[src/rtl/regfile_arb_pkg.sv]
// Shared widths, the hold-buffer entry layout and the register-zero constant
// used by the register-file writeback arbiter.
package regfile_arb_pkg;

    localparam int DATA_W   = 32;
    localparam int ADDR_W   = 5;
    localparam int REG_ZERO = 0;

    typedef struct packed {
        logic [ADDR_W-1:0] num;
        logic [DATA_W-1:0] data;
    } wb_entry_t;

endpackage

[src/rtl/wb_hold_buf.sv]
// One-entry writeback hold buffer: a full flag plus the captured {num, data}.
// A load wins over a clear so a granted buffer can refill at its drain edge.
module wb_hold_buf
    import regfile_arb_pkg::*;
#(
    parameter int ENTRY_W = $bits(wb_entry_t)
) (
    input  logic               clk,
    input  logic               reset,
    input  logic               load,
    input  logic               clear,
    input  logic [ENTRY_W-1:0] loadEntry,
    output logic               full,
    output logic [ENTRY_W-1:0] entry
);

    logic               fullReg;
    logic [ENTRY_W-1:0] entryReg;

    always_ff @(posedge clk) begin
        if (reset) begin
            fullReg  <= 1'b0;
            entryReg <= '0;
        end else begin
            if (load) begin
                fullReg  <= 1'b1;
                entryReg <= loadEntry;
            end else if (clear) begin
                fullReg  <= 1'b0;
            end
        end
    end

    assign full  = fullReg;
    assign entry = entryReg;

endmodule

[src/rtl/regfile_wb_arbiter.sv]
// Shares the register file's single write port between the ALU and load
// writeback paths. Define RFARB_BYPASS_EN to forward pending writes to reads.
module regfile_wb_arbiter
    import regfile_arb_pkg::*;
#(
    parameter int DATA_W = regfile_arb_pkg::DATA_W,
    parameter int ADDR_W = regfile_arb_pkg::ADDR_W
) (
    input  logic              clk,
    input  logic              reset,

    input  logic              req0_valid,
    output logic              req0_ready,
    input  logic [ADDR_W-1:0] req0_num,
    input  logic [DATA_W-1:0] req0_data,

    input  logic              req1_valid,
    output logic              req1_ready,
    input  logic [ADDR_W-1:0] req1_num,
    input  logic [DATA_W-1:0] req1_data,

    output logic              rf_regWrite,
    output logic [ADDR_W-1:0] rf_writeRegnum,
    output logic [DATA_W-1:0] rf_writeData,

    input  logic [ADDR_W-1:0] rd1_num,
    input  logic [ADDR_W-1:0] rd2_num,
    input  logic [DATA_W-1:0] rf_rdata1,
    input  logic [DATA_W-1:0] rf_rdata2,
    output logic [DATA_W-1:0] rdata1,
    output logic [DATA_W-1:0] rdata2,

    output logic              busy
);

    localparam int ENTRY_W = ADDR_W + DATA_W;

    logic [1:0]         reqValid;
    logic [1:0]         reqReady;
    logic [1:0]         accept;
    logic [1:0]         load;
    logic [1:0]         full;
    logic [1:0]         grant;
    logic [ADDR_W-1:0]  reqNum  [2];
    logic [DATA_W-1:0]  reqData [2];
    logic [ENTRY_W-1:0] bufEntry [2];
    logic [ADDR_W-1:0]  bufNum  [2];
    logic [DATA_W-1:0]  bufData [2];

    logic               rrReg;
    logic               olderReg;     // 1: buffer 1 holds the older entry
    logic               sameDest;

    logic [ADDR_W-1:0]  rdNum    [2];
    logic [DATA_W-1:0]  rfRdata  [2];
    logic [DATA_W-1:0]  rdataOut [2];

    assign reqValid   = {req1_valid, req0_valid};
    assign reqNum[0]  = req0_num;
    assign reqNum[1]  = req1_num;
    assign reqData[0] = req0_data;
    assign reqData[1] = req1_data;

    genvar gi;
    generate
        for (gi = 0; gi < 2; gi++) begin : g_buf
            assign reqReady[gi] = ~reset & (~full[gi] | grant[gi]);
            assign accept[gi]   = reqValid[gi] & reqReady[gi];
            // Writes to r0 complete the handshake but are dropped here.
            assign load[gi]     = accept[gi] & (reqNum[gi] != ADDR_W'(REG_ZERO));

            wb_hold_buf #(
                .ENTRY_W (ENTRY_W)
            ) u_hold_buf (
                .clk       (clk),
                .reset     (reset),
                .load      (load[gi]),
                .clear     (grant[gi]),
                .loadEntry ({reqNum[gi], reqData[gi]}),
                .full      (full[gi]),
                .entry     (bufEntry[gi])
            );

            assign bufNum[gi]  = bufEntry[gi][ENTRY_W-1 -: ADDR_W];
            assign bufData[gi] = bufEntry[gi][DATA_W-1:0];
        end
    endgenerate

    assign req0_ready = reqReady[0];
    assign req1_ready = reqReady[1];

    assign sameDest = full[0] & full[1] & (bufNum[0] == bufNum[1]);

    always_comb begin
        grant = 2'b00;
        if (!reset) begin
            if (full == 2'b11) begin
                if (sameDest) begin
                    grant = olderReg ? 2'b10 : 2'b01;
                end else begin
                    grant = rrReg ? 2'b10 : 2'b01;
                end
            end else begin
                grant = full;
            end
        end
    end

    // A freshly loaded entry is always the younger one, including a refill
    // of the buffer being drained at the same edge.
    always_ff @(posedge clk) begin
        if (reset) begin
            rrReg    <= 1'b0;
            olderReg <= 1'b0;
        end else begin
            if ((grant != 2'b00) && !sameDest) begin
                rrReg <= grant[0];
            end
            if (load[0] && !load[1]) begin
                olderReg <= 1'b1;
            end else if (load[1]) begin
                olderReg <= 1'b0;
            end
        end
    end

    always_comb begin
        rf_regWrite    = |grant;
        rf_writeRegnum = '0;
        rf_writeData   = '0;
        if (grant[1]) begin
            rf_writeRegnum = bufNum[1];
            rf_writeData   = bufData[1];
        end else if (grant[0]) begin
            rf_writeRegnum = bufNum[0];
            rf_writeData   = bufData[0];
        end
    end

    assign busy = ~reset & (|full);

    assign rdNum[0]   = rd1_num;
    assign rdNum[1]   = rd2_num;
    assign rfRdata[0] = rf_rdata1;
    assign rfRdata[1] = rf_rdata2;

    generate
        for (gi = 0; gi < 2; gi++) begin : g_read
`ifdef RFARB_BYPASS_EN
            logic [1:0]        hit;
            logic [DATA_W-1:0] fwd;

            always_comb begin
                hit[0] = full[0] && (bufNum[0] == rdNum[gi]) && (rdNum[gi] != ADDR_W'(REG_ZERO));
                hit[1] = full[1] && (bufNum[1] == rdNum[gi]) && (rdNum[gi] != ADDR_W'(REG_ZERO));
                fwd    = rfRdata[gi];
                if (hit == 2'b11) begin
                    fwd = olderReg ? bufData[0] : bufData[1];
                end else if (hit[0]) begin
                    fwd = bufData[0];
                end else if (hit[1]) begin
                    fwd = bufData[1];
                end
            end

            assign rdataOut[gi] = fwd;
`else
            assign rdataOut[gi] = rfRdata[gi];
`endif
        end
    endgenerate

`ifndef RFARB_BYPASS_EN
    logic unusedReadNums;
    assign unusedReadNums = ^{rdNum[0], rdNum[1]};
`endif

    assign rdata1 = rdataOut[0];
    assign rdata2 = rdataOut[1];

endmodule

[config.mk]
export PLATFORM = ihp-sg13g2
export DESIGN_NAME = regfile_wb_arbiter
export DESIGN_NICKNAME = d
export VERILOG_FILES = /design/src/rtl/regfile_arb_pkg.sv /design/src/rtl/wb_hold_buf.sv /design/src/rtl/regfile_wb_arbiter.sv
export SDC_FILE = /design/constraint.sdc
export NUM_CORES = 1
export LEC_CHECK = 0
export BUFFER_PORTS_ARGS = -buffer_cell sg13g2_buf_4
export CAP_MARGIN = 30
export CORE_AREA = 35 35 172 175
export DETAILED_ROUTE_END_ITERATION = 10
export DIE_AREA = 0 0 207 210
export PLACE_DENSITY = 0.85
export SLEW_MARGIN = 30
export SYNTH_ARGS = -nofsm -noshare
export SYNTH_HDL_FRONTEND = slang
export SYNTH_SLANG_ARGS = --single-unit
[constraint.sdc]
create_clock -name clk -period 1.6 [get_ports clk]
set_clock_uncertainty 0.05 [all_clocks]
set_input_delay 0.32 -clock clk [delete_from_list [all_inputs] [get_ports clk]]
set_output_delay 0.32 -clock clk [all_outputs]
set_load 0.02 [all_outputs]
After elaboration in Yosys (flattened, before gate mapping)
Index checks and enable logic that the tools add are counted.
{ "totals": {"reg_bits": 78, "inputBits": 152, "out_inout_bits": 105, "elab_cells": 49} }
{ "op_classes": {"eq_ne": 2, "muxes": 15, "bitwise": 14, "n_reduce_logical": 12} }
{ "ops": {"columns": ["operator", "count"], "rows": [
  ["$mux 32", 2],
  ["$mux 2", 5],
  ["$mux 5", 2],
  ["$reduce_bool 5->1", 2],
  ["$and 1x1->1", 9],
  ["$reduce_bool 2->1", 4],
  ["$mux 1", 6],
  ["$eq 5x5->1", 1],
  ["$reduce_or 2->1", 2],
  ["$not 1->1", 3],
  ["$eq 2x2->1 const B", 1],
  ["$logic_and 1x1->1", 2],
  ["$logic_not 1->1", 2],
  ["$or 1x1->1", 2]
]} }

Longest topological paths before layout
Gate-level depths: netlist of the first run.
{ "depth": {"word_depth": 12, "depth_mapped": 8, "ltp_nobuf": 5} }

By module
From an unflattened synthesis of the first run, not the netlist that was laid out.
{ "hier_totals": {"cells_unflattened": 568, "area_unflattened_um2": 8466.0} }
{ "modules_own_cells": {"columns": ["mod", "instances", "cells_each", "area_each_um2", "seq_area_each_um2"], "rows": [
  ["wb_hold_buf", 2, 165, 3167.9, 1861.6],
  ["regfile_wb_arbiter", 1, 238, 2130.1, 98.0]
]} }

Worst setup path before layout of the first run
OpenSTA, ideal clock, no wires.
{ "synth_path": {"kind": "register to output", "from": "reg g_buf[1].u_hold_buf.entryReg[32]", "to": "out rf_writeData[10]", "t_arrival_ns": 1.110, "setup_slack_ns": 0.120, "stages_incl_launch_ff": 9, "n_path_buf": 3, "cell_sequence": "dfrbpq_1 > xnor2_1 > and4_1 > buf_8 > nand2_1 > a21oi_2 > buf_8 > buf_8 > mux2_1"} }
{ "synth_via": {"elab_chain_cells": 7} }
{ "synth_lines": {"columns": ["item", "line", "source"], "rows": [
  ["start, declared", "wb_hold_buf.sv:18", "logic [ENTRY_W-1:0] entryReg;"],
  ["start signal, assigned", "wb_hold_buf.sv:27", "entryReg <= loadEntry;"],
  ["$eq 5x5->1 (*)", "regfile_wb_arbiter.sv:92", "assign sameDest = full[0] & full[1] & (bufNum[0] == bufNum[1]);"],
  ["$and 1x1->1 (*)", "regfile_wb_arbiter.sv:92", null],
  ["$mux 2 (*)", "regfile_wb_arbiter.sv:98", "if (sameDest) begin"],
  ["$mux 2 (*)", "regfile_wb_arbiter.sv:97", "if (full == 2'b11) begin"],
  ["$mux 2 (*)", "regfile_wb_arbiter.sv:96", "if (!reset) begin"],
  ["$mux 32", "regfile_wb_arbiter.sv:134", "end else if (grant[0]) begin"],
  ["$mux 32 (*)", "regfile_wb_arbiter.sv:131", "if (grant[1]) begin"],
  ["end, declared", "regfile_wb_arbiter.sv:24", "output logic [DATA_W-1:0] rf_writeData,"]
]} }
Every way passes the cells marked *; elsewhere a longest branch is shown, timed or not.

Final worst setup path of the first run
{ "layout_path": {"from": "reg g_buf[0].u_hold_buf.entryReg[35]", "to": "out rf_writeData[28]"} }
{ "layout_via": {"elab_chain_cells": 7} }
{ "layout_lines": {"columns": ["item", "line"], "rows": [
  ["start, declared", "wb_hold_buf.sv:18"],
  ["start signal, assigned", "wb_hold_buf.sv:27"],
  ["$eq 5x5->1 (*)", "regfile_wb_arbiter.sv:92"],
  ["$and 1x1->1 (*)", "regfile_wb_arbiter.sv:92"],
  ["$mux 2 (*)", "regfile_wb_arbiter.sv:98"],
  ["$mux 2 (*)", "regfile_wb_arbiter.sv:97"],
  ["$mux 2 (*)", "regfile_wb_arbiter.sv:96"],
  ["$mux 32", "regfile_wb_arbiter.sv:134"],
  ["$mux 32 (*)", "regfile_wb_arbiter.sv:131"]
]} }
Marks and branches as above.

==> flow_summary.yaml, run 1 <==
outcome:
  status: "finished, violations left"
  violations: "max-fanout violations, negative setup slack"
synth:
  synth_top_cell_area_share_pct: 42.7
  synth.avg_cell_area_um2: 17.0
  synth_area_leaders: "dfrbpq_1 (43%), mux2_1 (21%), nor2b_1 (11%)"
  yosys.area.top_type: "dfrbpq_1"
  yosys_warnings: 1
  yosysUniqueCellTypes: 30
  ys_seq_elements: 78
  ys.flop_type: "dfrbpq_1"
  synth_area_mm2: 0.00896
  synth_seq_area_share_pct: 42.7
  syn_inst: 527
cts:
  clkLatencyLatePin_ps: 340
  path_clk_slew_ps: 40
  htreeDepth: 4
  cts_buffer_depth: 2
  cts_made_buffers: 17
  ctsHoldBuffers: 0
  clkSinkCount: 78
  cts_root_buf: "buf_4"
  cts_tree: "built"
worst_setup_path:
  crit_chain: "xnor2_1 > and4_1 > nand2_2 > a21oi_2 > buf_8 > buf_16 > mux2_1 > buf_8"
  cpMostUsedCell: "buf_8"
  crit_family: "buffers and inverters"
  startpoint_type: "flip-flop"
  worstPathMaxFanout: 7
  crit_arrival_ps: 1550
  end_kind: "primary output"
  r2r-start: "g_buf[0].u_hold_buf.entry[35]"
  slowest_stage: "and4_1"
  critPathKind: "flip-flop to primary output"
  cp.required_ps: 1230
  cpPeakStageDelay_ps: 210
  crit_buf_inv: 3
  rrSetupSlack_ps: -60
  cp-startpoint: "g_buf[0].u_hold_buf.entry[35]"
power_and_ir_drop:
  leakagePower_nw: 536
  vdd_ir_drop_max_mv: 4.65
  p_per_area_mw_per_mm2: 417
floorplanning:
  fp.dieH_um: 210
  dieArea_mm2: 0.0435
  ioPinCount: 257
  core_region_area_mm2: 0.0186
  die_w_um: 207
  start_util_pct: 48.1
  rows: 36
  taps: 0
place:
  dp_slack_ps: -25.0
  placedCellCount: 685
  io_buffers: 118
  dpl.hpwl_um: 17700
  gp_congestion: 0.544
worst_hold_path:
  worstHoldStart: "req1_data[10]"
  hold_path_class: "primary input to flip-flop"
global_routing:
  antenna_found_initial: 0
  grt_start_max_net_pins: 17
  grt_pass1_vias: 4177
  gr-total-overflow: 0
  grtUsageTotal_pct: 6.57
  grt_pass1_wl_um: 31500
route:
  wl_metal2_um: 12000
  routed-wl-metal4_um: 693
  vias: 3907
  antenna_left: 0
  drtPass1Iterations: 4
  route.detailed.drc: 0
  viasPerCell: 5.45
  avgRoutedWirePerCell_um: 30.2
  drtIter0Drc: 150
  drt_wl_total_um: 21600
  route.metal3.wl_um: 8890
layout:
  area_growth_pct: 29.8
  final_cell_count_no_fill: 717
  layout_common_cells: "buf_4 (112), nor2b_1 (110), mux2_1 (101)"
  drive_above_1_share_pct: 26.1
  nNetsFinal: 869
  final_util_pct: 62.4
  mostFrequentLayoutCell: "buf_4"
  antenna_cells: 0
timing:
  drv_fanout: 1
  finalMaxSlewViolations: 0
  finalCritPeriodShare_pct: 120
  fin_crit_ps: 1920
  finalSetupViolCount: 55
  worst_pin_slew_ps: 214
  fmax_mhz: 520
  rsz0062_at_grt: "true"
  slew_headroom_pct: 91.5
  timing.hold.ws_ps: 121
  layout_setup_ws_ps: -322
  hold_violations: 0
job:
  max_cap_violations: 0
==> final timing paths <==
path	to	cells past startpoint
max	rf_writeData[28]	8
min	g_buf[1].u_hold_buf.entry[10]	2
max reg2reg	g_buf[0].u_hold_buf.entry[29]	9
min reg2reg	olderReg	2
==> flip-flops by register name, summed over array words and instances (netlist names) <==
name                    flops
rrReg                       1
g_buf.u_hold_buf.full       2
g_buf.u_hold_buf.entry     74
olderReg                    1
==> per-layer routing <==
metal | up-vias | track usage, % | share of wire, %
Metal3 | 131 | 9.73 | 41
Metal2 | 1757 | 16.9 | 56
Metal5 | - | 0 | 0
Metal1 | 2019 | - | -
Metal4 | 0 | 0.325 | 3.2
==> cell type report <==
cell class / count / area [um2]
fill: 918 / 6990
multi-input combinational: 344 / 4100
sequential: 78 / 3830
timing repair buffer: 196 / 2710
tie: 78 / 566
clock buffer: 17 / 392
clock inverter: 2 / 10.9
inverter: 2 / 10.9
==> Yosys cell counts, types with 3 or more instances <==
cell / instances
nor2b_1: 110
mux2_1: 102
buf_1: 87
dfrbpq_1: 78
nand2_1: 41
nor2_1: 41
buf_8: 11
nor3_1: 6
a21o_1: 5
mux2_2: 5
xnor2_1: 5
nand3b_1: 4
o21ai_1: 4
a21oi_1: 3
buf_16: 3
==> what timing repair did <==
item / CTS / global route
gates resized for setup: 32 / 12
setup endpoints to repair: 39 / 65
setup buffers: 9 / 6
pin swaps: 10 / 5
==> through the flow <==
step	instance area, um2	power, mW	setup TNS, ps
2_1_floorplan	9520	3.39	0
3_3_place_gp	10800	3.50	0
3_5_place_dp	10800	3.52	-264
4_1_cts	11500	4.86	-10970
5_1_grt	11600	5.02	-18940
6_report	11600	4.85	-12060
==> report_power, final <==
group / internal (mW) / switching, mW / total (mW)
sequential: 2.81 / 0.0406 / 2.85
combinational: 0.433 / 0.278 / 0.711
clock: 0.758 / 0.528 / 1.29
total: 4.00 / 0.846 / 4.85
==> cell families after synthesis <==
| kind of cell | count (synthesis) | synth area share [%] |
|---|---|---|
| DFF | 78 | 42.7 |
| and+or+nand+nor | 216 | 20.9 |
| buffers and inverters | 104 | 11.7 |
| muxes | 107 | 21.8 |
| xor gates and xnor gates | 5 | 0.810 |
| other | 1 | 0.0810 |
| AOI/OAI and AO/OA | 16 | 2.07 |
(Power assumes the default switching activity.)
==> inputs of run 2 (changes only) <==
Settings changed: CORE_AREA 35 35 172 175 to 35 35 179 182, DIE_AREA 0 0 207 210 to 0 0 214 217, MAX_ROUTING_LAYER set to Metal4, PLACE_DENSITY 0.85 to 0.81.
Clock period 1.6 ns to 1.76 ns, I/O delays scaled along.
==> flow_summary.yaml, run 2 (synthesis results as in run 1) <==
worst_setup_path:
  end_kind: "primary output"
  crit_buf_inv: 3
  crit_family: "compound AO/OA/AOI/OAI gates"
  cpMostUsedCell: "buf_8"
  r2r-start: "g_buf[1].u_hold_buf.entry[32]"
  crit_chain: "xnor2_1 > nand4_1 > o21ai_1 > a21oi_2 > buf_8 > buf_16 > mux2_1 > buf_8"
  worstPathMaxFanout: 8
  cp.required_ps: 1360
  critPathKind: "flip-flop to primary output"
  startpoint_type: "flip-flop"
  crit_arrival_ps: 1590
  r2r-end: "g_buf[1].u_hold_buf.entry[28]"
  cpPeakStageDelay_ps: 210
  slowest_stage: "o21ai_1"
  rr_worst_depth: 9
  rrSetupSlack_ps: 130
outcome:
  violations: "max-fanout violations, negative setup slack"
  status: "finished, violations left"
layout:
  fin_area_mm2: 0.0121
  antenna_cells: 0
  final_util_pct: 58.6
  drive_above_1_share_pct: 25.8
  area_growth_pct: 34.9
  final_cell_count_no_fill: 718
  nNetsFinal: 870
  layout_common_cells: "nor2b_1 (110), mux2_1 (102), buf_4 (93)"
  mostFrequentLayoutCell: "nor2b_1"
  multi_input_area_mm2: 0.00410
  fillerInstances: 1039
  largest_reg_flops: 74
  seqCellArea_mm2: 0.00384
timing:
  finalMaxSlewViolations: 0
  fmax_mhz: 501
  finalCritPeriodShare_pct: 113
  finalSetupViolCount: 37
  layout_setup_ws_ps: -236
  slew_headroom_pct: 89.9
  worst_pin_slew_ps: 253
  rsz0062_at_grt: "true"
  hold_violations: 0
  drv_fanout: 1
  fin_crit_ps: 2000
route:
  viasPerCell: 5.28
  drt_wl_total_um: 20500
  route.detailed.drc: 0
  drtIter0Drc: 114
  avgRoutedWirePerCell_um: 28.6
  drtPass1Iterations: 4
  vias: 3792
  antenna_left: 0
floorplanning:
  die_w_um: 214
  dieArea_mm2: 0.0464
  taps: 0
  fp.dieH_um: 217
  rows: 38
  start_util_pct: 43.5
  core_region_area_mm2: 0.0206
  ioPinCount: 257
global_routing:
  grt_start_max_net_pins: 17
  grt_pass1_vias: 4082
  grtUsageTotal_pct: 7.95
  antenna_found_initial: 0
  grt_pass1_wl_um: 29800
  gr-total-overflow: 0
power_and_ir_drop:
  seqPwrFrac_pct: 49.9
  switching_share_pct: 16.8
  combPwrFrac_pct: 12.7
  total_power_mw: 5.20
  p_per_area_mw_per_mm2: 430
  power_frac_clock_pct: 37.4
  p_switching_mw: 0.871
  leakagePower_nw: 647
  vdd_ir_drop_max_mv: 6.51
  internal_power_mw: 4.33
job:
  max_cap_violations: 0
cts:
  cts_tree: "built"
  cts_root_buf: "buf_8"
  clkLatencyLatePin_ps: 300
  cts_made_buffers: 17
  cts_buffer_depth: 2
  clkSinkCount: 78
  ctsHoldBuffers: 0
  htreeDepth: 4
  path_clk_slew_ps: 30
worst_hold_path:
  min_to: "g_buf[1].u_hold_buf.entry[11]"
  worstHoldStart: "req1_data[11]"
  whs_path_depth: 2
  hold_path_class: "primary input to flip-flop"
place:
  dp_slack_ps: 33.3
  io_buffers: 118
  dpl.hpwl_um: 16500
  placed_area_mm2: 0.0108
  gp_congestion: 0.685
  placedCellCount: 683
-- run 2: timing repair --
item                                    4_1_cts  5_1_grt
pin swaps                                    11        7
endpoints found under the setup margin       39       74
setup buffers                                18        5
cloned                                        0        0
resized for setup                            24       39
-- run 2: worst max-delay path by stage --
stage          slack [ps]               end  cells past startpoint                          start
2_1_floorplan         250  rf_writeData[10]                      8  g_buf[1].u_hold_buf.entry[32]
3_3_place_gp           70   rf_writeData[8]                      8  g_buf[1].u_hold_buf.entry[35]
3_5_place_dp           30   rf_writeData[8]                      8  g_buf[1].u_hold_buf.entry[36]
4_1_cts              -150  rf_writeData[24]                      8  g_buf[1].u_hold_buf.entry[35]
5_1_grt              -350  rf_writeData[17]                      8  g_buf[0].u_hold_buf.entry[36]
6_report             -240  rf_writeData[10]                      8  g_buf[0].u_hold_buf.entry[36]
-- run 2: cell type report --
| class | count | share of cell area (%) |
|---|---|---|
| multi-input cells | 344 | 33.9 |
| flip-flops and latches | 78 | 31.7 |
| repair buffers | 197 | 23.2 |
| clock buffers | 17 | 6.20 |
| tie cells | 78 | 4.69 |
| clock inverters | 2 | 0.0901 |
| inverters | 2 | 0.0901 |
-- run 2: worst register-to-register path: cells and delay by family, from the launching register on --
family          cells  stage delay [ps]
compound gates      1               80
xor+xnor            1              110
buf+inv             4              500
flops               1              200
mux                 1              230
simple gates        2              350
-- run 2: through the flow --
stage               setup TNS (ps)  hold WS [ps]
floorplan                        0           243
global placement                 0           267
detailed placement               0           275
CTS                          -4850           181
global route                -12100           151
finish                       -8080           198
-- run 2: power by group through the flow --
stage               combinational, mW  clock, mW  sequential [mW]
global placement                0.575          0             2.60
global route                    0.710       2.05             2.60
finish                          0.661       1.94             2.59
detailed placement              0.587          0             2.61
floorplan                       0.488          0             2.60
CTS                             0.617       1.97             2.59
-- run 2: layer usage --
metal	wire [um]	vias to the layer above	GRT usage, %	part of all wire [%]
Metal5	0	-	-	0
Metal1	-	2027	-	-
Metal3	8230	101	8.28	40
Metal4	707	0	0.414	3.4
Metal2	11600	1664	15.1	56
